`src/rtl/wb_master_pkg.sv`:
```
// Shared types and constants for the Wishbone command master.
package wb_master_pkg;

  localparam int ADR_W = 32;
  localparam int DAT_W = 32;
  localparam int SEL_W = 4;
  localparam int CNT_W = 16;

  localparam int unsigned DEF_TIMEOUT = 255;
  localparam logic [DAT_W-1:0] DEF_ERR_DATA = 32'hDEAD_BEEF;

  typedef enum logic [1:0] {
    ST_IDLE,
    ST_BUS,
    ST_RESP
  } state_t;

  typedef struct packed {
    logic             we;
    logic [ADR_W-1:0] adr;
    logic [DAT_W-1:0] dat;
    logic [SEL_W-1:0] sel;
  } cmd_t;

endpackage

```
`src/rtl/wb_master_watchdog.sv`:
```
// Loadable up-counter with clear/enable; flags the final cycle
// before LIMIT counts have elapsed.
module wb_master_watchdog
  import wb_master_pkg::*;
#(
  parameter int unsigned LIMIT = DEF_TIMEOUT
) (
  input  logic             clk,
  input  logic             rst,
  input  logic             clr,
  input  logic             en,
  input  logic             load,
  input  logic [CNT_W-1:0] load_val,
  output logic             expired
);

  logic [CNT_W-1:0] count;

  always_ff @(posedge clk) begin
    if (rst) begin
      count <= '0;
    end else if (clr) begin
      count <= '0;
    end else if (load) begin
      count <= load_val;
    end else if (en) begin
      count <= count + 1'b1;
    end
  end

  assign expired = en && (count == CNT_W'(LIMIT - 1));

endmodule

```
`src/rtl/wb_cmd_master.sv`:
```
// Wishbone classic initiator: one command in, one bus cycle, one response.
// WB_MASTER_TIMEOUT_EN enables the no-ack watchdog.
module wb_cmd_master
  import wb_master_pkg::*;
#(
  parameter int unsigned       TIMEOUT  = DEF_TIMEOUT,
  parameter logic [DAT_W-1:0]  ERR_DATA = DEF_ERR_DATA
) (
  input  logic             wb_clk_i,
  input  logic             wb_rst_i,
  input  logic             cmd_valid_i,
  output logic             cmd_ready_o,
  input  logic             cmd_we_i,
  input  logic [ADR_W-1:0] cmd_adr_i,
  input  logic [DAT_W-1:0] cmd_dat_i,
  input  logic [SEL_W-1:0] cmd_sel_i,
  output logic             rsp_valid_o,
  input  logic             rsp_ready_i,
  output logic [DAT_W-1:0] rsp_dat_o,
  output logic             rsp_err_o,
  output logic             wbm_cyc_o,
  output logic             wbm_stb_o,
  output logic             wbm_we_o,
  output logic [SEL_W-1:0] wbm_sel_o,
  output logic [ADR_W-1:0] wbm_adr_o,
  output logic [DAT_W-1:0] wbm_dat_o,
  input  logic [DAT_W-1:0] wbm_dat_i,
  input  logic             wbm_ack_i
);

  state_t state;
  cmd_t   bus_q;
  logic   expired;

`ifdef WB_MASTER_TIMEOUT_EN
  wb_master_watchdog #(
    .LIMIT (TIMEOUT)
  ) u_wd (
    .clk      (wb_clk_i),
    .rst      (wb_rst_i),
    .clr      (state == ST_IDLE),
    .en       (state == ST_BUS),
    .load     (1'b0),
    .load_val ('0),
    .expired  (expired)
  );
`else
  // TIMEOUT is at least 1, so without a watchdog this never fires
  assign expired = (TIMEOUT == 0);
`endif

  assign wbm_we_o  = bus_q.we;
  assign wbm_adr_o = bus_q.adr;
  assign wbm_dat_o = bus_q.dat;
  assign wbm_sel_o = bus_q.sel;

  always_ff @(posedge wb_clk_i) begin
    if (wb_rst_i) begin
      state       <= ST_IDLE;
      bus_q       <= '0;
      cmd_ready_o <= 1'b1;
      rsp_valid_o <= 1'b0;
      rsp_dat_o   <= '0;
      rsp_err_o   <= 1'b0;
      wbm_cyc_o   <= 1'b0;
      wbm_stb_o   <= 1'b0;
    end else begin
      unique case (state)
        ST_IDLE: begin
          if (cmd_valid_i) begin
            bus_q.we    <= cmd_we_i;
            bus_q.adr   <= cmd_adr_i;
            bus_q.dat   <= cmd_dat_i;
            bus_q.sel   <= cmd_sel_i;
            cmd_ready_o <= 1'b0;
            wbm_cyc_o   <= 1'b1;
            wbm_stb_o   <= 1'b1;
            state       <= ST_BUS;
          end
        end
        ST_BUS: begin
          // ack takes priority over a coincident timeout
          if (wbm_ack_i) begin
            rsp_dat_o   <= bus_q.we ? '0 : wbm_dat_i;
            rsp_err_o   <= 1'b0;
            rsp_valid_o <= 1'b1;
            wbm_cyc_o   <= 1'b0;
            wbm_stb_o   <= 1'b0;
            bus_q.we    <= 1'b0;
            state       <= ST_RESP;
          end else if (expired) begin
            rsp_dat_o   <= bus_q.we ? '0 : ERR_DATA;
            rsp_err_o   <= 1'b1;
            rsp_valid_o <= 1'b1;
            wbm_cyc_o   <= 1'b0;
            wbm_stb_o   <= 1'b0;
            bus_q.we    <= 1'b0;
            state       <= ST_RESP;
          end
        end
        ST_RESP: begin
          if (rsp_ready_i) begin
            rsp_valid_o <= 1'b0;
            cmd_ready_o <= 1'b1;
            state       <= ST_IDLE;
          end
        end
        default: begin
          state <= ST_IDLE;
        end
      endcase
    end
  end

endmodule

```
`config.mk`:
```
export PLATFORM = ihp-sg13g2
export DESIGN_NAME = wb_cmd_master
export DESIGN_NICKNAME = d
export VERILOG_FILES = /design/src/rtl/wb_master_pkg.sv /design/src/rtl/wb_master_watchdog.sv /design/src/rtl/wb_cmd_master.sv
export SDC_FILE = /design/constraint.sdc
export NUM_CORES = 1
export LEC_CHECK = 0
export BUFFER_PORTS_ARGS = -buffer_cell sg13g2_buf_4
export CAP_MARGIN = 20
export CORE_MARGIN = 20
export CORE_UTILIZATION = 54
export CTS_CLUSTER_SIZE = 8
export DETAILED_ROUTE_END_ITERATION = 10
export PLACE_DENSITY = 0.88
export SYNTH_ARGS = -nofsm -noshare
export SYNTH_HDL_FRONTEND = slang
export SYNTH_SLANG_ARGS = --single-unit
```
`constraint.sdc`:
```
create_clock -name wb_clk_i -period 1.4 [get_ports wb_clk_i]
set_clock_uncertainty 0.15 [all_clocks]
set_input_delay 0.14 -clock wb_clk_i [delete_from_list [all_inputs] [get_ports wb_clk_i]]
set_output_delay 0.14 -clock wb_clk_i [all_outputs]
set_load 0.02 [all_outputs]
```
## Word-level counts from Yosys, hierarchy flattened

Cells that the tools add are included.

- Eq/ne operators: 5
- Mux-type cells: 17
- Reductions and logical operators: 10

Operators with widths:

| cell | count |
|---|---|
| 69-bit 2-to-1 mux | 1 |
| 32-bit 2-to-1 mux | 2 |
| 3-bit AND reduction | 4 |
| 1-bit one-hot mux with 2 select lines | 4 |
| 1-bit 2-to-1 mux | 6 |
| 2-bit 2-to-1 mux | 3 |
| 2-bit inequality test (second input constant) | 3 |
| 2-bit one-hot mux with 3 select lines | 1 |
| 2-bit nonzero test | 3 |
| 2-bit AND reduction | 2 |
| 2-bit by 1-bit == test with 1-bit output (second input constant) | 1 |
| 2-bit == test (second input constant) | 1 |
| 2-bit logical NOT | 1 |

- Bits in registers: 107
- Input bits: 106
- Output and inout bits: 106
- Word-level logic and storage cells: 42

## Longest topological paths before layout

Gate-level depths: netlist of the first run.

- Depth in word-level cells: 3
- Depth in mapped cells: 6
- Mapped depth without buffers: 3

## Worst setup path after synthesis of the first run

Ideal clock, no wire load.

- Kind: register -> register
- Start: register state[0]
- End: register rsp_dat_o[0]
- Setup time: 0.126 ns
- Data arrival time: 0.684 ns
- Data required time: 1.124 ns
- Setup slack: 0.440 ns
- Stages on the path, launching flop included: 6
- Path buffers: 2
- Clock period less this slack: 0.960 ns
- Cells stage by stage: dfrbpq_1 -> and2_1 -> buf_8 -> buf_8 -> nand4_1 -> a21oi_1

- Word-level cells in the longest chain between the ends: 2

RTL lines:

| element | line | source |
|---|---|---|
| from (decl) | wb_cmd_master.sv:31 | `state_t state;` |
| from (signal assigned) | wb_cmd_master.sv:59 | `state <= ST_IDLE;` |
| from (signal assigned) | wb_cmd_master.sv:78 | `state <= ST_BUS;` |
| from (signal assigned) | wb_cmd_master.sv:90 | `state <= ST_RESP;` |
| 2-bit by 1-bit == test with 1-bit output | wb_cmd_master.sv:68 | `unique case (state)` |
| 2-bit AND reduction (no line) | -- |  |
| to (signal assigned) | wb_cmd_master.sv:84 | `rsp_dat_o <= bus_q.we ? '0 : wbm_dat_i;` |
| to (signal assigned) | wb_cmd_master.sv:92 | `rsp_dat_o <= bus_q.we ? '0 : ERR_DATA;` |
| to (decl) | wb_cmd_master.sv:19 | `output logic [DAT_W-1:0] rsp_dat_o,` |

No other way between the ends.
A chain may end at the register's enable or synchronous reset.

## Worst setup path after layout of the first run

- Start: input port cmd_valid_i
- End: register bus_q (netlist bit wbm_dat_o[8])

- Word-level cells in the longest chain between the ends: 1

RTL lines:

| element | line | source |
|---|---|---|
| from (decl) | wb_cmd_master.sv:11 | `input logic cmd_valid_i,` |
| 2-bit AND reduction (no line) | -- |  |
| to (decl) | wb_cmd_master.sv:32 | `cmd_t bus_q;` |

No other way between the ends.

==> impl_results.md, run 1 <==
- Pwr Density: roughly 500 nW/µm²
- Initial Util: 55.9%
- Residual DRC: 0
- CTS tree: done
- Cell Area, Synth: ~9000 µm²
- Setup violators final: 0
- Core Region: around 16000 µm²
- Largest net degree at the start of global routing: 17
- N_diodes: 0
- Num CTS Buffers: 17
- Area grow syn2layout: 65.5%
- Share of layout cells above drive strength 1: around a quarter
- DR WL/cell: 34.3 µm
- Synth cell types: 23
- DR iter-0 viols: approximately 480
- First-pass DRT Iterations: 5
- Syn. warnings: 1
- Sequential area share after synthesis: around 58%
- IO Port Bufs: 210
- Min Tclk post-route: 1.36 ns
- Area leader, netlist: dfrbpq_1
- Worst VDD drop: roughly 6.8 mV
- Max Transition Viols Final: 0
- CTS max path bufs: 2
- Number of placed I/O pins: about 210
- Failing checks: fanout limit
- Die ar.: ~29000 µm²
- Worst-path maximum fanout: 8
- Clock power frac: 23.1%
- Fin Setup TNS: 0 ns
- Global-route usage over all layers: between 10% and 20%
- Pint: 5.76 mW
- Max Freq: roughly 730 MHz
- Global-route wire length before repair: between 40000 and 50000 µm
- # Taps: 0
- Routed wl Metal3: around 12000 µm
- Leakage: 251 nW
- WP data required: approximately 1.5 ns
- Critical path class: primary input to flip-flop
- DR vias/cell: about 6.4
- Hold/Removal Path Class: flip-flop to flip-flop
- Reg clk slew, reported paths: approximately 0.040 ns
- Num rows: 33
- Antenna-violating nets left: 0
- Startpoint Class: primary input
- Top cell type's share of synthesized area: around 58%
- Initial antenna violation count: 0
- Number of global-route vias before repair: roughly 6000
- RSZ-0062 raised after global routing: no
- Max Cap Viol: 0
- Drt total wl: between 30000 and 40000 µm
- H-tree levels: 4
- Overflow after GRT: 0
- Clk sinks: approximately 110
- Metal2 wire length: 17500 µm
- Slew @ Worst Pin: just over 0.2 ns
- Final period util: a little over nine tenths
- Net switching power: between 1 and 1.5 mW
- Via Count: between 6000 and 7000
- Number of fill cells: around 360
- CP arrival: approximately 1.4 ns
- Worst Setup End Kind: flip-flop
- Post-DP Area: approximately 13000 µm²
- Slew Limit Headroom: between 90% and 100%
- Outcome: finished with violations
- Pwr Total: roughly 7.2 mW
- Die width: 169 µm
- Main area contributors after synthesis: dfrbpq_1 58%, a21oi_1 11%, o21ai_1 7.3%
- Routability cong.: slightly below 0.6
- Most frequent cells in the layout: 211 x buf_4, 106 x dfrbpq_1, 106 x tiehi
- Die Y: between 150 and 200 µm
- Post-route cell area: about 15000 µm²
- Clock root cell: buf_4
- Clock Latency Late Sink: around 0.34 ns
- Net Sw Frac: between 20% and 30%
- Max-fanout violation count: 1
- NumNets Final: 1073
- Syn_area_per_cell: approximately 18 µm²
- Hold Violations, Final: 0
- Combinational power share: about 16%
- Synth Instances: approximately 500
- DP Wirelength: around 20000 µm
- Synth Register Bits: 106
- Seq pwr share: about 60%
- Commonest non-fill, non-tap cell in the layout: buf_4
- Routed wl Metal4: roughly 4000 µm
sequential cells by signal, indices dropped and copies added (netlist names):
name,cells
wbm_we_o,1
rsp_dat_o,32
wbm_sel_o,4
wbm_stb_o,1
wbm_adr_o,32
cmd_ready_o,1
wbm_dat_o,32
rsp_valid_o,1
state,2
what timing repair did:
action | 4_1_cts | 5_1_grt
endpoints found under the setup margin | 0 | 7
hold buffers | 105 | 0
setup buffers | 0 | 0
gates resized for setup | 0 | 5
endpoints found under the hold margin | 106 | 0
critical path: stages:
cell and delay (ns):
dlygate4sd3_1 0.37, buf_4 0.10, nor2b_2 0.12, buf_2 0.18
buf_1 0.21, nand3_1 0.17, a21oi_1 0.12
layout make-up:
type                       instances  area, µm²  share of cell area, %
timing repair buffer             411       5530                   37.2
sequential                       106       5190                   34.9
multi-input combinational        319       2910                   19.6
tie                              107        777                   5.23
clock buffer                      17        392                   2.64
clock inverter                     6       32.7                  0.220
inverter                           5       29.0                  0.195
stage by stage:
stage / util (%) / setup WS, ns / instances / hold slack (ns)
after floorplan: - / 0.440 / 597 / 0.0993
after global placement: 79.2 / 0.225 / 843 / 0.133
after detailed placement: 79.2 / 0.160 / 843 / 0.140
after CTS: 92.5 / 0.142 / 971 / 0.149
after global routing: 92.6 / 0.00285 / 971 / 0.159
final: 92.6 / 0.0354 / 971 / 0.150
per-layer routing:
layer	global-route usage, %	vias up	part of all wire (%)
Metal4	2.68	9	12
Metal5	0	-	0.084
Metal2	45.6	2967	52
Metal3	18.3	531	35
Metal1	-	2695	-
cell families after synthesis:
| kind of cell | share of synthesized area, % |
|---|---|
| other | 0.162 |
| DFF | 57.8 |
| and+or+nand+nor | 14.3 |
| AOI/OAI and AO/OA | 18.1 |
| buffers and inverters | 9.62 |
Yosys cell counts:
| cell | n |
|---|---|
| nor4_1 | 1 |
| nand2b_1 | 1 |
| buf_8 | 18 |
| nor2b_2 | 1 |
| nand2_1 | 32 |
| buf_2 | 9 |
| o21ai_1 | 72 |
| buf_16 | 1 |
| and2_1 | 1 |
| nand3b_1 | 1 |
| tiehi | 1 |
| a221oi_1 | 1 |
| tielo | 1 |
| dfrbpq_1 | 106 |
| buf_1 | 25 |
| a21oi_1 | 104 |
| buf_4 | 7 |
| inv_1 | 4 |
| inv_2 | 1 |
| a22oi_1 | 1 |
| nand3_1 | 70 |
| nor2_1 | 2 |
| nand4_1 | 32 |
power groups by stage:
stage	combinational (mW)	sequential (mW)	clock (mW)
2_1_floorplan	0.374	4.49	0
3_3_place_gp	0.857	4.41	0
3_5_place_dp	0.882	4.42	0
4_1_cts	1.08	4.37	1.63
5_1_grt	1.23	4.39	1.77
6_report	1.16	4.39	1.67
final timing paths:
path | from | endpoint | slack, ns | depth (start not counted)
max reg2reg | state[1] | wbm_dat_o[15] | 0.08 | 4
min reg2reg | rsp_dat_o[30] | rsp_dat_o[30] | 0.15 | 2
min | rsp_dat_o[30] | rsp_dat_o[30] | 0.15 | 2
max | cmd_valid_i | wbm_dat_o[8] | 0.04 | 7
No activity file was read; power rests on OpenSTA's default activity.
==> run 2: changes to the inputs <==
--- a/config.mk
+++ b/config.mk
@@ -11,7 +11,7 @@
 export CORE_UTILIZATION = 54
 export CTS_CLUSTER_SIZE = 8
 export DETAILED_ROUTE_END_ITERATION = 10
-export PLACE_DENSITY = 0.88
+export PLACE_DENSITY = 0.95
 export SYNTH_ARGS = -nofsm -noshare
 export SYNTH_HDL_FRONTEND = slang
 export SYNTH_SLANG_ARGS = --single-unit
==> run 2 against run 1 <==
The flow still finishes with violations (fanout limit). Maximum frequency is 0.83% higher. Combinational power hardly changed. Final cell count is 0.10% higher. Critical path type unchanged. Largest power group unchanged. Routed wire length is 3.8% higher. Worst hold slack worse by 0.11 ns. Critical path depth stayed put.
==> impl_results.md, run 2 (synthesized netlist as in run 1, its figures left out) <==
- First-pass DRT Iterations: 6 (+1)
- Core Region: 16000 µm² (unchanged)
- Hold/Removal Path Class: primary input to flip-flop
- Failing checks: fanout limit
- Clock root cell: buf_4
- Drt total wl: 34600 µm (+3.8%)
- Slew @ Worst Pin: 0.210 ns (+0.00293 ns)
- Initial Util: 55.9% (unchanged)
- Die width: 169 µm (unchanged)
- Overflow after GRT: 0 (unchanged)
- Net Sw Frac: 20.5% (+0.40 points)
- Outcome: finished with violations
- Footprint of the multi-input gates: 2910 µm² (unchanged)
- Leakage: 252 nW (+0.56%)
- DR vias/cell: 6.57 (+2.8%)
- Routed wl Metal4: 4620 µm (+14%)
- Min Tclk post-route: 1.35 ns (-0.0112 ns)
- Max Transition Viols Final: 0 (unchanged)
- Number of placed I/O pins: 212 (unchanged)
- Fin Setup TNS: 0 ns (unchanged)
- WP data required: 1.46 ns (about the same)
- Crit-path slowest cell: dlygate4sd3_1
- Worst r2r path cells: 4 (unchanged)
- Most frequent cells in the layout: 213 x buf_4, 106 x dfrbpq_1, 106 x tiehi
- RSZ-0062 raised after global routing: no
- N_diodes: 0 (unchanged)
- Final period util: 96.7% (-0.80 points)
- Area grow syn2layout: 65.7%
- CTS max path bufs: 2 (unchanged)
- CP bufs+invs: 4 (unchanged)
- DR WL/cell: 35.6 µm (+3.7%)
- Top cell by count, worst path: buf_1
- Seq pwr share: 60.5% (-0.3 points)
- Global-route usage over all layers: 16.2% (+0.49 points)
- Worst Setup End Kind: flip-flop
- Clk sinks: 106 (unchanged)
- Clock power frac: 23.3% (+0.2 points)
- DR iter-0 viols: 536 (+11%)
- Commonest non-fill, non-tap cell in the layout: buf_4
- Top delay family on crit path: buffers and inverters
- Share of layout cells above drive strength 1: 25.2% (+0.077 points)
- Num CTS Buffers: 17 (unchanged)
- Critical path class: primary input to flip-flop
- WHS: 0.0367 ns (-0.114 ns)
- Number of global-route vias before repair: 6066 (+1.6%)
- Worst-path maximum fanout: 8 (unchanged)
- Clock Latency Late Sink: 0.34 ns (about the same)
- IO Port Bufs: 210 (unchanged)
- DP Wirelength: 20600 µm (+3.8%)
- Crit-path max cell delay: 0.37 ns (about the same)
- Metal2 wire length: 18000 µm (+3.0%)
- H-tree levels: 4 (unchanged)
- CTS tree: done
- CP arrival: 1.41 ns (about the same)
- Hold Path Depth: 4 (+2)
- Antenna-violating nets left: 0 (unchanged)
- Largest net degree at the start of global routing: 17 (unchanged)
- Worst VDD drop: 9.77 mV (+43%)
- Max-fanout violation count: 1 (unchanged)
- Number of fill cells: 344 (-5.2%)
- Global-route wire length before repair: 50600 µm (+3.7%)
- Hold Violations, Final: 0 (unchanged)
- Die Y: 169 µm (unchanged)
- Routability cong.: 0.562 (-4.4%)
- Die ar.: 28500 µm² (unchanged)
- Via Count: 6383 (+2.9%)
- Residual DRC: 0 (unchanged)
- Slew Limit Headroom: 91.6% (-0.12 points)
- NumNets Final: 1074 (+0.093%)
- Pwr Density: 487 nW/µm² (+0.39%)
- Register area: 5190 µm² (unchanged)
- Crit. path cell count: 7 (unchanged)
- Crit-path cells: dlygate4sd3_1 -> buf_4 -> nor2b_2 -> buf_1 -> buf_1 -> nand3_1 -> a21oi_1
- Pint: 5.76 mW (about the same)
- Combinational power share: 16.2% (about the same)
- Num rows: 33 (unchanged)
- Setup violators final: 0 (unchanged)
- Startpoint Class: primary input
- Max Freq: 739 MHz (+0.83%)
- Initial antenna violation count: 0 (unchanged)
- Max Cap Viol: 0 (unchanged)
- Pwr Total: 7.25 mW (+0.53%)
- Net switching power: 1.49 mW (+2.5%)
- Reg clk slew, reported paths: 0.04 ns (about the same)
- Routed wl Metal3: 12000 µm (+1.6%)
- # Taps: 0 (unchanged)
run 2: cell type report:
type	count	share of cell area, %
Timing Repair Buffer	412	37.3
Sequential cell	106	34.9
Multi-Input combinational cell	319	19.5
Tie cell	107	5.22
Clock buffer	17	2.63
Clock inverter	6	0.219
Inverter	5	0.195
run 2: path summary, 6_finish.rpt:
kind	to	startpoint	slack [ns]
max	wbm_sel_o[1]	cmd_valid_i	0.05
max reg2reg	rsp_dat_o[21]	state[0]	0.06
min reg2reg	rsp_dat_o[0]	rsp_dat_o[0]	0.15
min	rsp_dat_o[3]	wbm_ack_i	0.04
run 2: power groups by stage:
stage                     clock network (mW)  logic [mW]  registers (mW)
after floorplan                            0       0.374            4.49
after global placement                     0       0.851            4.41
after detailed placement                   0       0.887            4.42
after CTS                               1.64        1.08            4.38
after global routing                    1.78        1.24            4.39
final                                   1.69        1.18            4.39
run 2: layer usage:
layer,GRT usage [%],part of all wire [%]
Metal3,18.6,35
Metal2,45.7,52
Metal4,4.42,13
Metal5,0,0.058
run 2: timing repair:
action	CTS	global route
hold buffers	105	0
gates resized for setup	0	5
hold endpoints to repair	105	0
setup buffers	0	2
setup endpoints to repair	0	13
run 2: worst min-delay path, stage by stage:
cell     delay, ns
buf_4         0.06
and2_2        0.14
nand4_1       0.07
a21oi_1       0.07
run 2: per-stage QoR:
stage               instance area (µm²)  util [%]  setup WS [ns]  cells
detailed placement                12700      79.2          0.140    842
finish                            14900      92.7         0.0466    972
global route                      14900      92.7        0.00530    972
global placement                  12700      79.2          0.201    841
CTS                               14800      92.5         0.0872    970
floorplan                          9740         -          0.440    597
